<file path="src/rtl/mutex_req_ctrl_4_pkg.sv">
// Shared definitions for the 4-way mutex requester controller.
// Channel state encoding, channel count and a grant popcount helper.
package mutex_req_ctrl_4_pkg;

    localparam int NCH = 4;

    localparam logic [1:0] ST_IDLE = 2'd0;
    localparam logic [1:0] ST_REQ  = 2'd1;
    localparam logic [1:0] ST_OWN  = 2'd2;
    localparam logic [1:0] ST_REL  = 2'd3;

    typedef enum logic [1:0] {
        IDLE = ST_IDLE,
        REQ  = ST_REQ,
        OWN  = ST_OWN,
        REL  = ST_REL
    } chan_state_t;

    function automatic logic [2:0] popcount4(input logic [NCH-1:0] v);
        logic [2:0] n;
        n = '0;
        for (int k = 0; k < NCH; k++) begin
            n = n + {2'b00, v[k]};
        end
        return n;
    endfunction

endpackage

</file>
<file path="src/rtl/mutex_req_ctrl_4_if.sv">
// Client/arbiter-facing bundle of the mutex requester controller.
// master drives starts, lengths and grants; slave is the controller.
interface mutex_req_ctrl_4_if #(
    parameter int LEN_W = 8
);
    import mutex_req_ctrl_4_pkg::*;

    logic [NCH-1:0]       start;
    logic [NCH*LEN_W-1:0] len;
    logic [NCH-1:0]       req;
    logic [NCH-1:0]       gnt;
    logic [NCH-1:0]       own;
    logic [NCH-1:0]       busy;
    logic [NCH-1:0]       done;
    logic [NCH-1:0]       timeout;
    logic                 err_multi;
    logic                 err_spurious;

    modport master (
        output start, len, gnt,
        input  req, own, busy, done, timeout,
        input  err_multi, err_spurious
    );

    modport slave (
        input  start, len, gnt,
        output req, own, busy, done, timeout,
        output err_multi, err_spurious
    );

endinterface

</file>
<file path="src/rtl/mutex_req_ctrl_4_chan.sv">
// One requester channel: grant synchronizer, FSM, hold and wait counters.
// All outputs are registered alongside the state.
module mutex_req_chan
    import mutex_req_ctrl_4_pkg::*;
#(
    parameter int LEN_W       = 8,
    parameter int SYNC_STAGES = 2,
    parameter int TIMEOUT     = 255
) (
    input  logic             clk,
    input  logic             rst_n,
    input  logic             start,
    input  logic [LEN_W-1:0] len,
    input  logic             gnt,
    output logic             req,
    output logic             own,
    output logic             busy,
    output logic             done,
    output logic             timeout,
    output logic             gnt_s
);

    localparam int WW = (TIMEOUT > 0) ? $clog2(TIMEOUT + 1) : 1;
    localparam logic [WW-1:0]    W_ONE = 1;
    localparam logic [WW-1:0]    W_MAX = '1;
    localparam logic [WW-1:0]    W_LIM = TIMEOUT[WW-1:0];
    localparam logic [LEN_W-1:0] L_ONE = 1;

    chan_state_t            state;
    logic [LEN_W-1:0]       cnt;
    logic [WW-1:0]          wcnt;
    logic [SYNC_STAGES-1:0] sync;
    logic                   via_to;

    assign gnt_s = sync[SYNC_STAGES-1];

    always_ff @(posedge clk) begin
        if (!rst_n) begin
            state   <= IDLE;
            cnt     <= '0;
            wcnt    <= '0;
            sync    <= '0;
            via_to  <= 1'b0;
            req     <= 1'b0;
            own     <= 1'b0;
            busy    <= 1'b0;
            done    <= 1'b0;
            timeout <= 1'b0;
        end else begin
            sync[0] <= gnt;
            for (int k = 1; k < SYNC_STAGES; k++) begin
                sync[k] <= sync[k-1];
            end
            done    <= 1'b0;
            timeout <= 1'b0;
            unique case (state)
                // the done cycle still counts as leaving, so a start there is dropped
                IDLE: begin
                    if (start && !done) begin
                        state  <= REQ;
                        req    <= 1'b1;
                        busy   <= 1'b1;
                        via_to <= 1'b0;
                        wcnt   <= '0;
                        cnt    <= (len == '0) ? L_ONE : len;
                    end
                end
                REQ: begin
                    if (wcnt != W_MAX) begin
                        wcnt <= wcnt + W_ONE;
                    end
                    if (gnt_s) begin
                        state <= OWN;
                        own   <= 1'b1;
                    end else if (TIMEOUT != 0 && wcnt + W_ONE == W_LIM) begin
                        state   <= REL;
                        req     <= 1'b0;
                        timeout <= 1'b1;
                        via_to  <= 1'b1;
                    end
                end
                OWN: begin
                    if (cnt == L_ONE) begin
                        state <= REL;
                        req   <= 1'b0;
                        own   <= 1'b0;
                    end else begin
                        cnt <= cnt - L_ONE;
                    end
                end
                REL: begin
                    if (!gnt_s) begin
                        state <= IDLE;
                        busy  <= 1'b0;
                        done  <= !via_to;
                    end
                end
                default: state <= IDLE;
            endcase
        end
    end

endmodule

</file>
<file path="src/rtl/mutex_req_ctrl_4.sv">
// Four requester channels plus grant-bus exclusivity checkers.
// err_spurious needs two consecutive idle-grant cycles on one channel.
module mutex_req_ctrl_4
    import mutex_req_ctrl_4_pkg::*;
#(
    parameter int LEN_W       = 8,
    parameter int SYNC_STAGES = 2,
    parameter int TIMEOUT     = 255
) (
    input logic              clk,
    input logic              rst_n,
    mutex_req_ctrl_4_if.slave bus
);

    logic [NCH-1:0] req;
    logic [NCH-1:0] own;
    logic [NCH-1:0] busy;
    logic [NCH-1:0] done;
    logic [NCH-1:0] timeout;
    logic [NCH-1:0] gnt_s;
    logic [NCH-1:0] sp_hit;
    logic [NCH-1:0] sp_run;
    logic           err_multi;
    logic           err_spurious;

    for (genvar i = 0; i < NCH; i++) begin : g_ch
        mutex_req_chan #(
            .LEN_W       (LEN_W),
            .SYNC_STAGES (SYNC_STAGES),
            .TIMEOUT     (TIMEOUT)
        ) u_chan (
            .clk     (clk),
            .rst_n   (rst_n),
            .start   (bus.start[i]),
            .len     (bus.len[i*LEN_W +: LEN_W]),
            .gnt     (bus.gnt[i]),
            .req     (req[i]),
            .own     (own[i]),
            .busy    (busy[i]),
            .done    (done[i]),
            .timeout (timeout[i]),
            .gnt_s   (gnt_s[i])
        );
    end

    assign sp_hit = gnt_s & ~busy;

    always_ff @(posedge clk) begin
        if (!rst_n) begin
            err_multi    <= 1'b0;
            err_spurious <= 1'b0;
            sp_run       <= '0;
        end else begin
            sp_run <= sp_hit;
            if (popcount4(gnt_s) > 3'd1) begin
                err_multi <= 1'b1;
            end
            if (|(sp_hit & sp_run)) begin
                err_spurious <= 1'b1;
            end
        end
    end

    assign bus.req          = req;
    assign bus.own          = own;
    assign bus.busy         = busy;
    assign bus.done         = done;
    assign bus.timeout      = timeout;
    assign bus.err_multi    = err_multi;
    assign bus.err_spurious = err_spurious;

endmodule

</file>
<file path="src/flat_wrapper.sv">
// flat-port wrapper written by rule: the top's interface ports become plain ports
module mutex_req_ctrl_4_flat import mutex_req_ctrl_4_pkg::*;
#(
    parameter int LEN_W       = 8,
    parameter int SYNC_STAGES = 2,
    parameter int TIMEOUT     = 255
)
  (clk, rst_n, bus_start, bus_len, bus_gnt, bus_req, bus_own, bus_busy, bus_done, bus_timeout, bus_err_multi, bus_err_spurious);
  mutex_req_ctrl_4_if #(.LEN_W(LEN_W)) bus_i ();
  input logic clk;
  input logic rst_n;
  input wire logic [$bits(bus_i.start)-1:0] bus_start;
  input wire logic [$bits(bus_i.len)-1:0] bus_len;
  input wire logic [$bits(bus_i.gnt)-1:0] bus_gnt;
  output wire logic [$bits(bus_i.req)-1:0] bus_req;
  output wire logic [$bits(bus_i.own)-1:0] bus_own;
  output wire logic [$bits(bus_i.busy)-1:0] bus_busy;
  output wire logic [$bits(bus_i.done)-1:0] bus_done;
  output wire logic [$bits(bus_i.timeout)-1:0] bus_timeout;
  output wire logic [$bits(bus_i.err_multi)-1:0] bus_err_multi;
  output wire logic [$bits(bus_i.err_spurious)-1:0] bus_err_spurious;
  assign bus_i.start = bus_start;
  assign bus_i.len = bus_len;
  assign bus_i.gnt = bus_gnt;
  assign bus_req = bus_i.req;
  assign bus_own = bus_i.own;
  assign bus_busy = bus_i.busy;
  assign bus_done = bus_i.done;
  assign bus_timeout = bus_i.timeout;
  assign bus_err_multi = bus_i.err_multi;
  assign bus_err_spurious = bus_i.err_spurious;
  mutex_req_ctrl_4 #(.LEN_W(LEN_W), .SYNC_STAGES(SYNC_STAGES), .TIMEOUT(TIMEOUT)) u_core (.clk(clk), .rst_n(rst_n), .bus(bus_i));
endmodule
</file>
<file path="config.mk">
export PLATFORM = asap7
export DESIGN_NAME = mutex_req_ctrl_4_flat
export DESIGN_NICKNAME = d
export VERILOG_FILES = /design/src/rtl/mutex_req_ctrl_4_pkg.sv /design/src/rtl/mutex_req_ctrl_4_if.sv /design/src/rtl/mutex_req_ctrl_4_chan.sv /design/src/rtl/mutex_req_ctrl_4.sv /design/src/flat_wrapper.sv
export SDC_FILE = /design/constraint.sdc
export NUM_CORES = 1
export LEC_CHECK = 0
export ABC_AREA = 1
export ABC_CLOCK_PERIOD_IN_PS = 331
export BUFFER_PORTS_ARGS = -buffer_cell BUFx2_ASAP7_75t_R
export CELL_PAD_IN_SITES_DETAIL_PLACEMENT = 1
export CELL_PAD_IN_SITES_GLOBAL_PLACEMENT = 2
export CORE_MARGIN = 1.2
export CORE_UTILIZATION = 39
export CORNER = TC
export DETAILED_ROUTE_END_ITERATION = 10
export HOLD_SLACK_MARGIN = 3.0
export MAX_ROUTING_LAYER = M5
export PLACE_DENSITY = 0.88
export SYNTH_ARGS = -nofsm -noshare
export SYNTH_HDL_FRONTEND = slang
export SYNTH_SLANG_ARGS = --single-unit
</file>
<file path="constraint.sdc">
# times in ps, capacitances in fF
create_clock -name clk -period 331 [get_ports clk]
set_input_delay 16.55 -clock clk [delete_from_list [all_inputs] [get_ports clk]]
set_output_delay 16.55 -clock clk [all_outputs]
set_load 0.5 [all_outputs]
</file>
==> results of run 1 <==
-- path summary, 6_finish.rpt --
kind	startpoint	endpoint	slack, ps	depth (start not counted)
max reg2reg	u_core.g_ch[0].u_chan.state[1]$_SDFFE_PN0P_	u_core.g_ch[0].u_chan.cnt[0]$_SDFFE_PN0P_	29	8
max	u_core.g_ch[0].u_chan.state[1]$_SDFFE_PN0P_	u_core.g_ch[0].u_chan.cnt[0]$_SDFFE_PN0P_	29	8
min reg2reg	u_core.g_ch[1].u_chan.sync[0]$_SDFF_PN0_	u_core.g_ch[1].u_chan.sync[1]$_SDFF_PN0_	40	1
min	bus_len[18]	u_core.g_ch[2].u_chan.cnt[2]$_SDFFE_PN0P_	7	5
-- per-stage QoR --
stage          hold slack, ps  utilization, %
6_report                7.193           44.54
4_1_cts                 3.509           44.45
3_5_place_dp            40.06           41.81
2_1_floorplan           22.60               -
3_3_place_gp            39.64           41.81
5_1_grt                 3.075           44.54
-- cells in the mapped netlist --
master,n,area (sq um)
OR3x1,24,2.100
INVx1,101,4.418
MAJx2,1,0.1312
INVx6,2,0.2333
OR4x1,3,0.3062
NAND2x2,6,0.8748
AND2x2,49,4.287
AND4x2,1,0.1166
INVx11,1,0.1895
AND3x1,34,2.974
OR2x2,7,0.6124
NAND2x1,84,7.348
OAI21x1,35,4.082
XOR2x1,1,0.1750
BUFx3,5,0.4374
NOR3x2,1,0.2916
NOR2x1,81,7.086
INVx3,4,0.2916
BUFx2,34,2.479
BUFx12f,2,0.5249
OAI22x1,4,0.5832
NOR3x1,6,0.9623
INVx4,2,0.1750
DFFHQNx1,110,32.08
XNOR2x2,3,0.4811
AOI21x1,72,8.398
INVx2,7,0.4082
AND4x1,7,0.7144
AO221x1,1,0.1458
AND2x4,1,0.1458
AOI211x1,6,1.050
OA22x2,2,0.2916
OA211x2,2,0.2333
AO22x1,1,0.1312
AO21x1,69,6.036
AND5x1,1,0.1166
XOR2x2,4,0.6415
NAND3x1,7,1.123
NOR2x2,9,1.312
OA21x2,42,4.287
-- power groups by stage --
stage / Sequential, mW / Clock (mW) / Combinational [mW]
detailed placement: 0.683 / 0 / 0.941
finish: 0.664 / 0.236 / 0.954
CTS: 0.665 / 0.242 / 0.961
global route: 0.672 / 0.253 / 1.01
floorplan: 0.655 / 0 / 0.882
global placement: 0.683 / 0 / 0.935
-- routing by layer --
layer	wire [um]	GRT usage, %
M4	72	1.574
M2	833	16.05
M3	944	14.43
M6	0	-
M7	0	-
M5	46	1.783
-- sequential cells by signal (all words and copies together), names as in the netlist --
name                        flops
u_core.g_ch.u_chan.via_to       4
u_core.g_ch.u_chan.done         4
u_core.bus.err_spurious         1
u_core.g_ch.u_chan.sync         8
u_core.bus.err_multi            1
u_core.g_ch.u_chan.state        8
u_core.g_ch.u_chan.cnt         32
u_core.g_ch.u_chan.wcnt        32
u_core.sp_run                   4
u_core.g_ch.u_chan.timeout      4
u_core.g_ch.u_chan.busy         4
u_core.g_ch.u_chan.req          4
u_core.g_ch.u_chan.own          4
-- critical path, cell delays in order, from the launching register on --
cell      delay, ps
DFFHQNx1         76
INVx2            27
NAND2x2          29
INVx2            41
AOI21x1          28
INVx1            29
AO21x1           31
AOI21x1          13
BUFx2            19
-- cell families after synthesis --
logic type               count (synthesis)  share of synthesized area [%]
flip-flops                             110                          32.64
XOR/XNOR                                 8                          1.320
buffers and inverters                  158                          9.318
AO/OA/AOI/OAI                          234                          25.68
adder cells (fa/ha/maj)                  1                         0.1335
AND/OR/NAND/NOR                        321                          30.91
-- repair_timing --
action / in CTS / in global routing
endpoints found under the hold margin: 38 / 3
gates resized for setup: 0 / 0
setup buffers: 0 / 0
hold buffers: 63 / 3
-- area by class of cell --
cell class	instances	area share (%)
sequential	110	29.07
clock buffer	11	1.334
timing repair buffer	138	9.235
multi-input combinational	564	51.68
clock inverter	5	0.4228
tap	116	3.065
inverter	117	5.192
==> impl_metrics.ini, run 1 <==
[status]
outcome = completed

[placed_design]
io_buffers = 63
place_ws_ps = 36.23
hpwl_um = 1437
dpl-instance-area_sq_um = 103.6
gp_congestion = 0.5689
placedCellCount = 979

[floorplanning]
ioPinCount = 64
start_util_pct = 39.66
die_w_um = 18.27
rows = 58
dieHeight_um = 18.27
die_area_sq_um = 333.9
coreArea_sq_um = 247.8

[setup_path]
cp_data_required_time_ps = 393
crit_path_max_fanout = 15
critical_path_class = flip-flop to flip-flop
cp-end-kind = flip-flop
critical_path_arrival_ps = 364
startpoint_type = flip-flop

[sta]
fmaxAchievable_mhz = 3308
tightest_slew_ps = 156.3
period_minus_slack_ps = 302.3
setup_tns_ps = 0
slew_violations = 0
worst_clock_skew_ps = 7.323
rsz0062_at_grt = false
max_slew_margin_pct = 51.16
timing.final.crit_share_pct = 91.32
finalHoldViolCount = 0
finalWorstSetupSlack_ps = 28.74
finalSetupViolCount = 0

[drt]
via_per_inst = 6.382
drcViolationCount = 0
routedWlPerCell_um = 1.788
drt_iter0_drc = 45
via_count = 6771
routed_wl_um = 1897
drt_pass1_iterations = 3
ant_nets = 0

[job]
drv_cap = 0

[synth]
ys_ff_latch = 110
seq_area_frac_synth_pct = 32.64
synth_area_sq_um = 98.27
avgSynthCellArea_sq_um = 0.1181
netlist_instances = 832
syn_nets = 874
synth_cell_types = 40
ys_warn_count = 1

[finish]
finalNonFillerCells = 1061
diodes = 0
multiInputGateArea_sq_um = 57.04
area_growth_pct = 12.30
fin_nets = 982
layout_common_cells = BUFx2, DFFHQNx1, INVx1
fillers = 1704
layout_commonest_cell = BUFx2
register_area_sq_um = 32.08
postLayoutCellArea_sq_um = 110.4
drive_above_1_share_pct = 31.64

[clocking]
cts_root_buf = BUFx4
cts_tree = done
clock-sinks = 110
cts_buffers = 9
h-tree-depth = 3
cts.path.max_buffers = 2
clk_pin_slew_ps = 32
clock_latency_ps = 72

[grt]
grt_pass1_wl_um = 3172
grt_max_degree = 51
grt_overflow = 0
grt_pass1_vias = 6772
grt_usage_pct = 9.094

[power_and_ir_drop]
p_sw_mw = 0.8139
p_seq_share_pct = 35.8
p_comb_share_pct = 51.5
p_leak_nw = 90.15
p_sw_share_pct = 43.90
finalPower_mw = 1.854
ir_drop_uv = 5441
p_clk_share_pct = 12.7
p_int_mw = 1.040
p_per_area_nw_per_um2 = 16800

[hold_path]
hold_path_class = input port to flip-flop
Note: power is estimated with default switching activity, not from simulation.
==> run 2: changes to the inputs <==
CORE_ASPECT_RATIO = 0.75   (was unset)
==> run 2 against run 1 <==
Effect of this change:
- register-to-register slack lost 3 ps
- largest power group unchanged
- critical path depth is the same
- global-route usage grew 0.25 points
- via count grew 0.75%
==> impl_metrics.ini, run 2 (same netlist as run 1, synthesis figures left out) <==
[grt]
grt_usage_pct = 9.349
grt_max_degree = 51
grt_pass1_vias = 6615
grt_pass1_wl_um = 3206
grt_overflow = 0

[job]
drv_cap = 0

[power_and_ir_drop]
p_int_mw = 1.024
p_sw_share_pct = 44.68
p_per_area_nw_per_um2 = 16700
p_clk_share_pct = 12.3
ir_drop_uv = 4554
p_seq_share_pct = 35.9
p_leak_nw = 90.34
p_sw_mw = 0.8274
p_comb_share_pct = 51.9

[sta]
whs_ps = 7.069
timing.final.crit_share_pct = 92.23
finalWorstSetupSlack_ps = 25.70
finalHoldViolCount = 0
worst_clock_skew_ps = 7.619
setup_tns_ps = 0
slew_violations = 0
fmaxAchievable_mhz = 3276
finalSetupViolCount = 0
tightest_slew_ps = 122.0
rsz0062_at_grt = false
max_slew_margin_pct = 61.86
period_minus_slack_ps = 305.3

[finish]
diodes = 0
postLayoutCellArea_sq_um = 110.9
area_growth_pct = 12.86
fin_nets = 985
reg.largest.list = u_core.g_ch.u_chan.cnt: 32 flops, u_core.g_ch.u_chan.wcnt: 32 flops
layout_commonest_cell = BUFx2
drive_above_1_share_pct = 31.86
layout_common_cells = BUFx2, DFFHQNx1, INVx1
final_util_pct = 45.01

[placed_design]
io_buffers = 63
hpwl_um = 1431
dpl-instance-area_sq_um = 103.3
gp_congestion = 0.5701
place_ws_ps = 38.99

[clocking]
h-tree-depth = 3
cts.path.max_buffers = 2
cts_buffers = 9
cts_setup_buffers = 0
cts_tree = done
cts_root_buf = BUFx4
clk_pin_slew_ps = 35
clock_latency_ps = 72
clock-sinks = 110

[setup_path]
crit_path_max_fanout = 15
startpoint_type = flip-flop
cp_top_family = buffers and inverters
critical_path_class = flip-flop to flip-flop
cp-end-kind = flip-flop
critical_path_arrival_ps = 367
cp_data_required_time_ps = 393
crit_chain = INVx2 -> NAND2x2 -> INVx2 -> AOI21x1 -> INVx1 -> AO21x1 -> AOI21x1 -> BUFx2
crit_buf_inv = 4
slowest_stage = DFFHQNx1
slowest_delay_ps = 75

[floorplanning]
start_util_pct = 39.88
coreArea_sq_um = 246.4
die_w_um = 20.73
die_area_sq_um = 334.7
rows = 50
ioPinCount = 64
dieHeight_um = 16.15

[hold_path]
hold_path_class = input port to flip-flop

[drt]
drt_pass1_iterations = 4
ant_nets = 0
via_count = 6822
routed_wl_um = 1923
via_per_inst = 6.510
drcViolationCount = 0
drt_iter0_drc = 115
routedWlPerCell_um = 1.835

[status]
outcome = completed
run 2: cell count changes in the layout (fill, tap and decap cells not counted), sizes merged:
| cell | before | now |
|---|---|---|
| BUF | 149 | 151 |
| INV | 122 | 119 |
| CKINVDC | 0 | 4 |
run 2: tightest hold or removal path, stage by stage:
cell      delay [ps]
BUFx2             15
BUFx2             19
AO21x1            19
AOI211x1          15
NOR2x1            12
run 2: power groups by stage:
stage,sequential [mW],clock (mW),combinational [mW]
2_1_floorplan,0.655,0,0.882
3_3_place_gp,0.683,0,0.940
3_5_place_dp,0.684,0,0.944
4_1_cts,0.665,0.234,0.964
5_1_grt,0.673,0.244,1.02
6_report,0.664,0.227,0.960
run 2: through the flow:
| stage | std cells | total power, mW |
|---|---|---|
| 6_report | 1048 | 1.852 |
| 3_3_place_gp | 963 | 1.623 |
| 3_5_place_dp | 963 | 1.628 |
| 4_1_cts | 1044 | 1.863 |
| 2_1_floorplan | 832 | 1.538 |
| 5_1_grt | 1048 | 1.935 |
run 2: cell type report:
cell class / instances / area [sq um]
Fill cell: 1692 / 135.5
Clock buffer: 10 / 1.123
Timing Repair Buffer: 141 / 10.53
Tap cell: 100 / 2.916
Sequential cell: 110 / 32.08
Inverter: 117 / 5.730
Clock inverter: 6 / 1.502
Multi-Input combinational cell: 564 / 57.04
run 2: timing repair:
| item | 4_1_cts | 5_1_grt |
|---|---|---|
| hold buffers | 65 | 4 |
| endpoints found under the hold margin | 41 | 4 |
| gates resized for setup | 0 | 0 |
run 2: worst paths after layout:
| check | start | to | slack (ps) | depth (start not counted) |
|---|---|---|---|---|
| min reg2reg | u_core.g_ch[0].u_chan.sync[0]$_SDFF_PN0_ | u_core.g_ch[0].u_chan.sync[1]$_SDFF_PN0_ | 47 | 1 |
| max | u_core.g_ch[0].u_chan.state[1]$_SDFFE_PN0P_ | u_core.g_ch[0].u_chan.cnt[0]$_SDFFE_PN0P_ | 26 | 8 |
| min | bus_len[22] | u_core.g_ch[2].u_chan.cnt[6]$_SDFFE_PN0P_ | 7 | 5 |
| max reg2reg | u_core.g_ch[0].u_chan.state[1]$_SDFFE_PN0P_ | u_core.g_ch[0].u_chan.cnt[0]$_SDFFE_PN0P_ | 26 | 8 |
run 2: layer usage:
layer	track usage, %	wire (um)
M6	-	0
M7	-	0
M5	1.474	39
M3	12.99	842
M2	18.75	938
M4	1.892	103
==> run 3: changes to the inputs <==
BUFFER_PORTS_ARGS = -buffer_cell BUFx3_ASAP7_75t_R   (was -buffer_cell BUFx2_ASAP7_75t_R)
PLACE_DENSITY = 0.9   (was 0.88)
==> run 3 against run 2 <==
Effect of this change:
- count of clock-buffer cells in the layout grew 1
- flip-flop and latch count unchanged
- register-to-register slack better by 2 ps
- clock skew fell by 0.98 ps
- highest routed layer unchanged
==> impl_metrics.ini, run 3 (same netlist as run 1, synthesis figures left out) <==
[status]
outcome = completed

[drt]
routedWlPerCell_um = 1.811
via_per_inst = 6.551
drt_pass1_iterations = 2
routed_wl_um = 1894
ant_nets = 0
drcViolationCount = 0
drt_iter0_drc = 106
via_count = 6852

[clocking]
hold_buffers = 67
cts_tree = done
h-tree-depth = 3
cts_root_buf = BUFx4
clk_pin_slew_ps = 33
cts.path.max_buffers = 2
cts_setup_buffers = 0
clock_latency_ps = 71
cts_resized = 0
cts_buffers = 9
clock-sinks = 110

[hold_path]
hold_path_class = input port to flip-flop
min-delay-start = bus_len[15]
hold_depth = 5
whs_endpoint = u_core.g_ch[1].u_chan.cnt[7]$_SDFFE_PN0P_

[finish]
layout_commonest_cell = DFFHQNx1
reg.largest.list = u_core.g_ch.u_chan.cnt: 32 flops, u_core.g_ch.u_chan.wcnt: 32 flops
fillers = 1663
postLayoutCellArea_sq_um = 111.5
final_util_pct = 45.27
diodes = 0
area_growth_pct = 13.50
layout_common_cells = DFFHQNx1, INVx1, NAND2x1
fin_nets = 983
drive_above_1_share_pct = 31.71

[floorplanning]
die_w_um = 20.73
dieHeight_um = 16.15
start_util_pct = 39.88
rows = 50
die_area_sq_um = 334.7
ioPinCount = 64
coreArea_sq_um = 246.4

[power_and_ir_drop]
p_int_mw = 1.041
p_leak_nw = 92.85
p_clk_share_pct = 12.3
p_sw_mw = 0.8175
p_comb_share_pct = 51.9
p_seq_share_pct = 35.8
p_per_area_nw_per_um2 = 16660
ir_drop_uv = 4361
p_sw_share_pct = 43.99

[grt]
grt_pass1_wl_um = 3194
grt_usage_pct = 9.261
grt_pass1_vias = 6763
grt_overflow = 0
grt_max_degree = 51

[sta]
slew_violations = 0
finalHoldViolCount = 0
timing.final.crit_share_pct = 91.55
finalSetupViolCount = 0
fmaxAchievable_mhz = 3300
tightest_slew_ps = 101.2
finalWorstSetupSlack_ps = 27.98
period_minus_slack_ps = 303.0
max_slew_margin_pct = 68.38
setup_tns_ps = 0
rsz0062_at_grt = false
worst_clock_skew_ps = 6.636

[setup_path]
reg2reg_to = u_core.g_ch[0].u_chan.cnt[0]$_SDFFE_PN0P_
startpoint_type = flip-flop
cp_data_required_time_ps = 393
r2r_start = u_core.g_ch[0].u_chan.state[0]$_SDFFE_PN0P_
r2r_cells = 8
crit_path_max_fanout = 6
cp-startpoint = u_core.g_ch[0].u_chan.state[0]$_SDFFE_PN0P_
cp-end-kind = flip-flop
critical_path_class = flip-flop to flip-flop
reg2reg_slack_ps = 28
critical_path_arrival_ps = 365

[placed_design]
place_ws_ps = 39.65
gp_congestion = 0.5858
dpl-instance-area_sq_um = 104.1
hpwl_um = 1418
io_buffers = 63

[job]
drv_cap = 0
-- run 3: cell count changes in the layout (fill, tap and decap cells not counted) --
cell	change
INVx5	+2
INVx3	-1
INVx6	-1
BUFx10	+1
CKINVDCx8	-1
BUFx3	+62
CKINVDCx5p33	+1
BUFx2	-64
CKINVDCx6p67	-1
-- run 3: worst max path at each step --
stage / to / slack [ps]
floorplan: u_core.g_ch[2].u_chan.cnt[4]$_SDFFE_PN0P_ / 60
global placement: u_core.g_ch[3].u_chan.wcnt[2]$_SDFFE_PN0P_ / 43
detailed placement: u_core.g_ch[0].u_chan.cnt[1]$_SDFFE_PN0P_ / 40
CTS: u_core.g_ch[0].u_chan.cnt[0]$_SDFFE_PN0P_ / 31
global route: u_core.g_ch[0].u_chan.cnt[0]$_SDFFE_PN0P_ / 12
finish: u_core.g_ch[0].u_chan.cnt[0]$_SDFFE_PN0P_ / 28
-- run 3: stage by stage --
stage                     total power, mW  std cells  hold WS, ps
after floorplan                     1.538        832        22.60
after global placement              1.628        962        38.04
after detailed placement            1.634        962        38.14
after CTS                           1.869       1045        3.137
after global routing                1.944       1046        3.633
final                               1.858       1046        7.679
-- run 3: per-layer routing --
layer	global-route usage (%)	vias up	wire length, um
M5	1.401	0	39
M7	-	-	0
M1	-	2905	-
M2	18.34	3701	902
M3	13.13	212	841
M4	1.846	34	110
M6	-	0	0
-- run 3: final cells by class --
cell class	count	area, sq um	share of cell area (%)
well taps	100	2.916	2.614
inverters	117	5.730	5.137
clock buffers	11	1.327	1.190
clock inverters	5	1.166	1.046
repair buffers	139	11.28	10.12
multi-input cells	564	57.04	51.14
flip-flops and latches	110	32.08	28.76
-- run 3: power groups by stage --
| stage | Clock (mW) | Sequential [mW] | Combinational (mW) |
|---|---|---|---|
| 2_1_floorplan | 0 | 0.655 | 0.882 |
| 3_3_place_gp | 0 | 0.683 | 0.945 |
| 3_5_place_dp | 0 | 0.684 | 0.950 |
| 4_1_cts | 0.235 | 0.665 | 0.970 |
| 5_1_grt | 0.247 | 0.673 | 1.02 |
| 6_report | 0.229 | 0.665 | 0.965 |
-- run 3: critical path, cell delays in order (launching register included) --
cell	delay [ps]
DFFHQNx1	84
INVx1	39
AOI21x1	26
AO21x1	30
AOI21x1	21
INVx1	30
AO21x1	32
AOI21x1	13
BUFx2	20
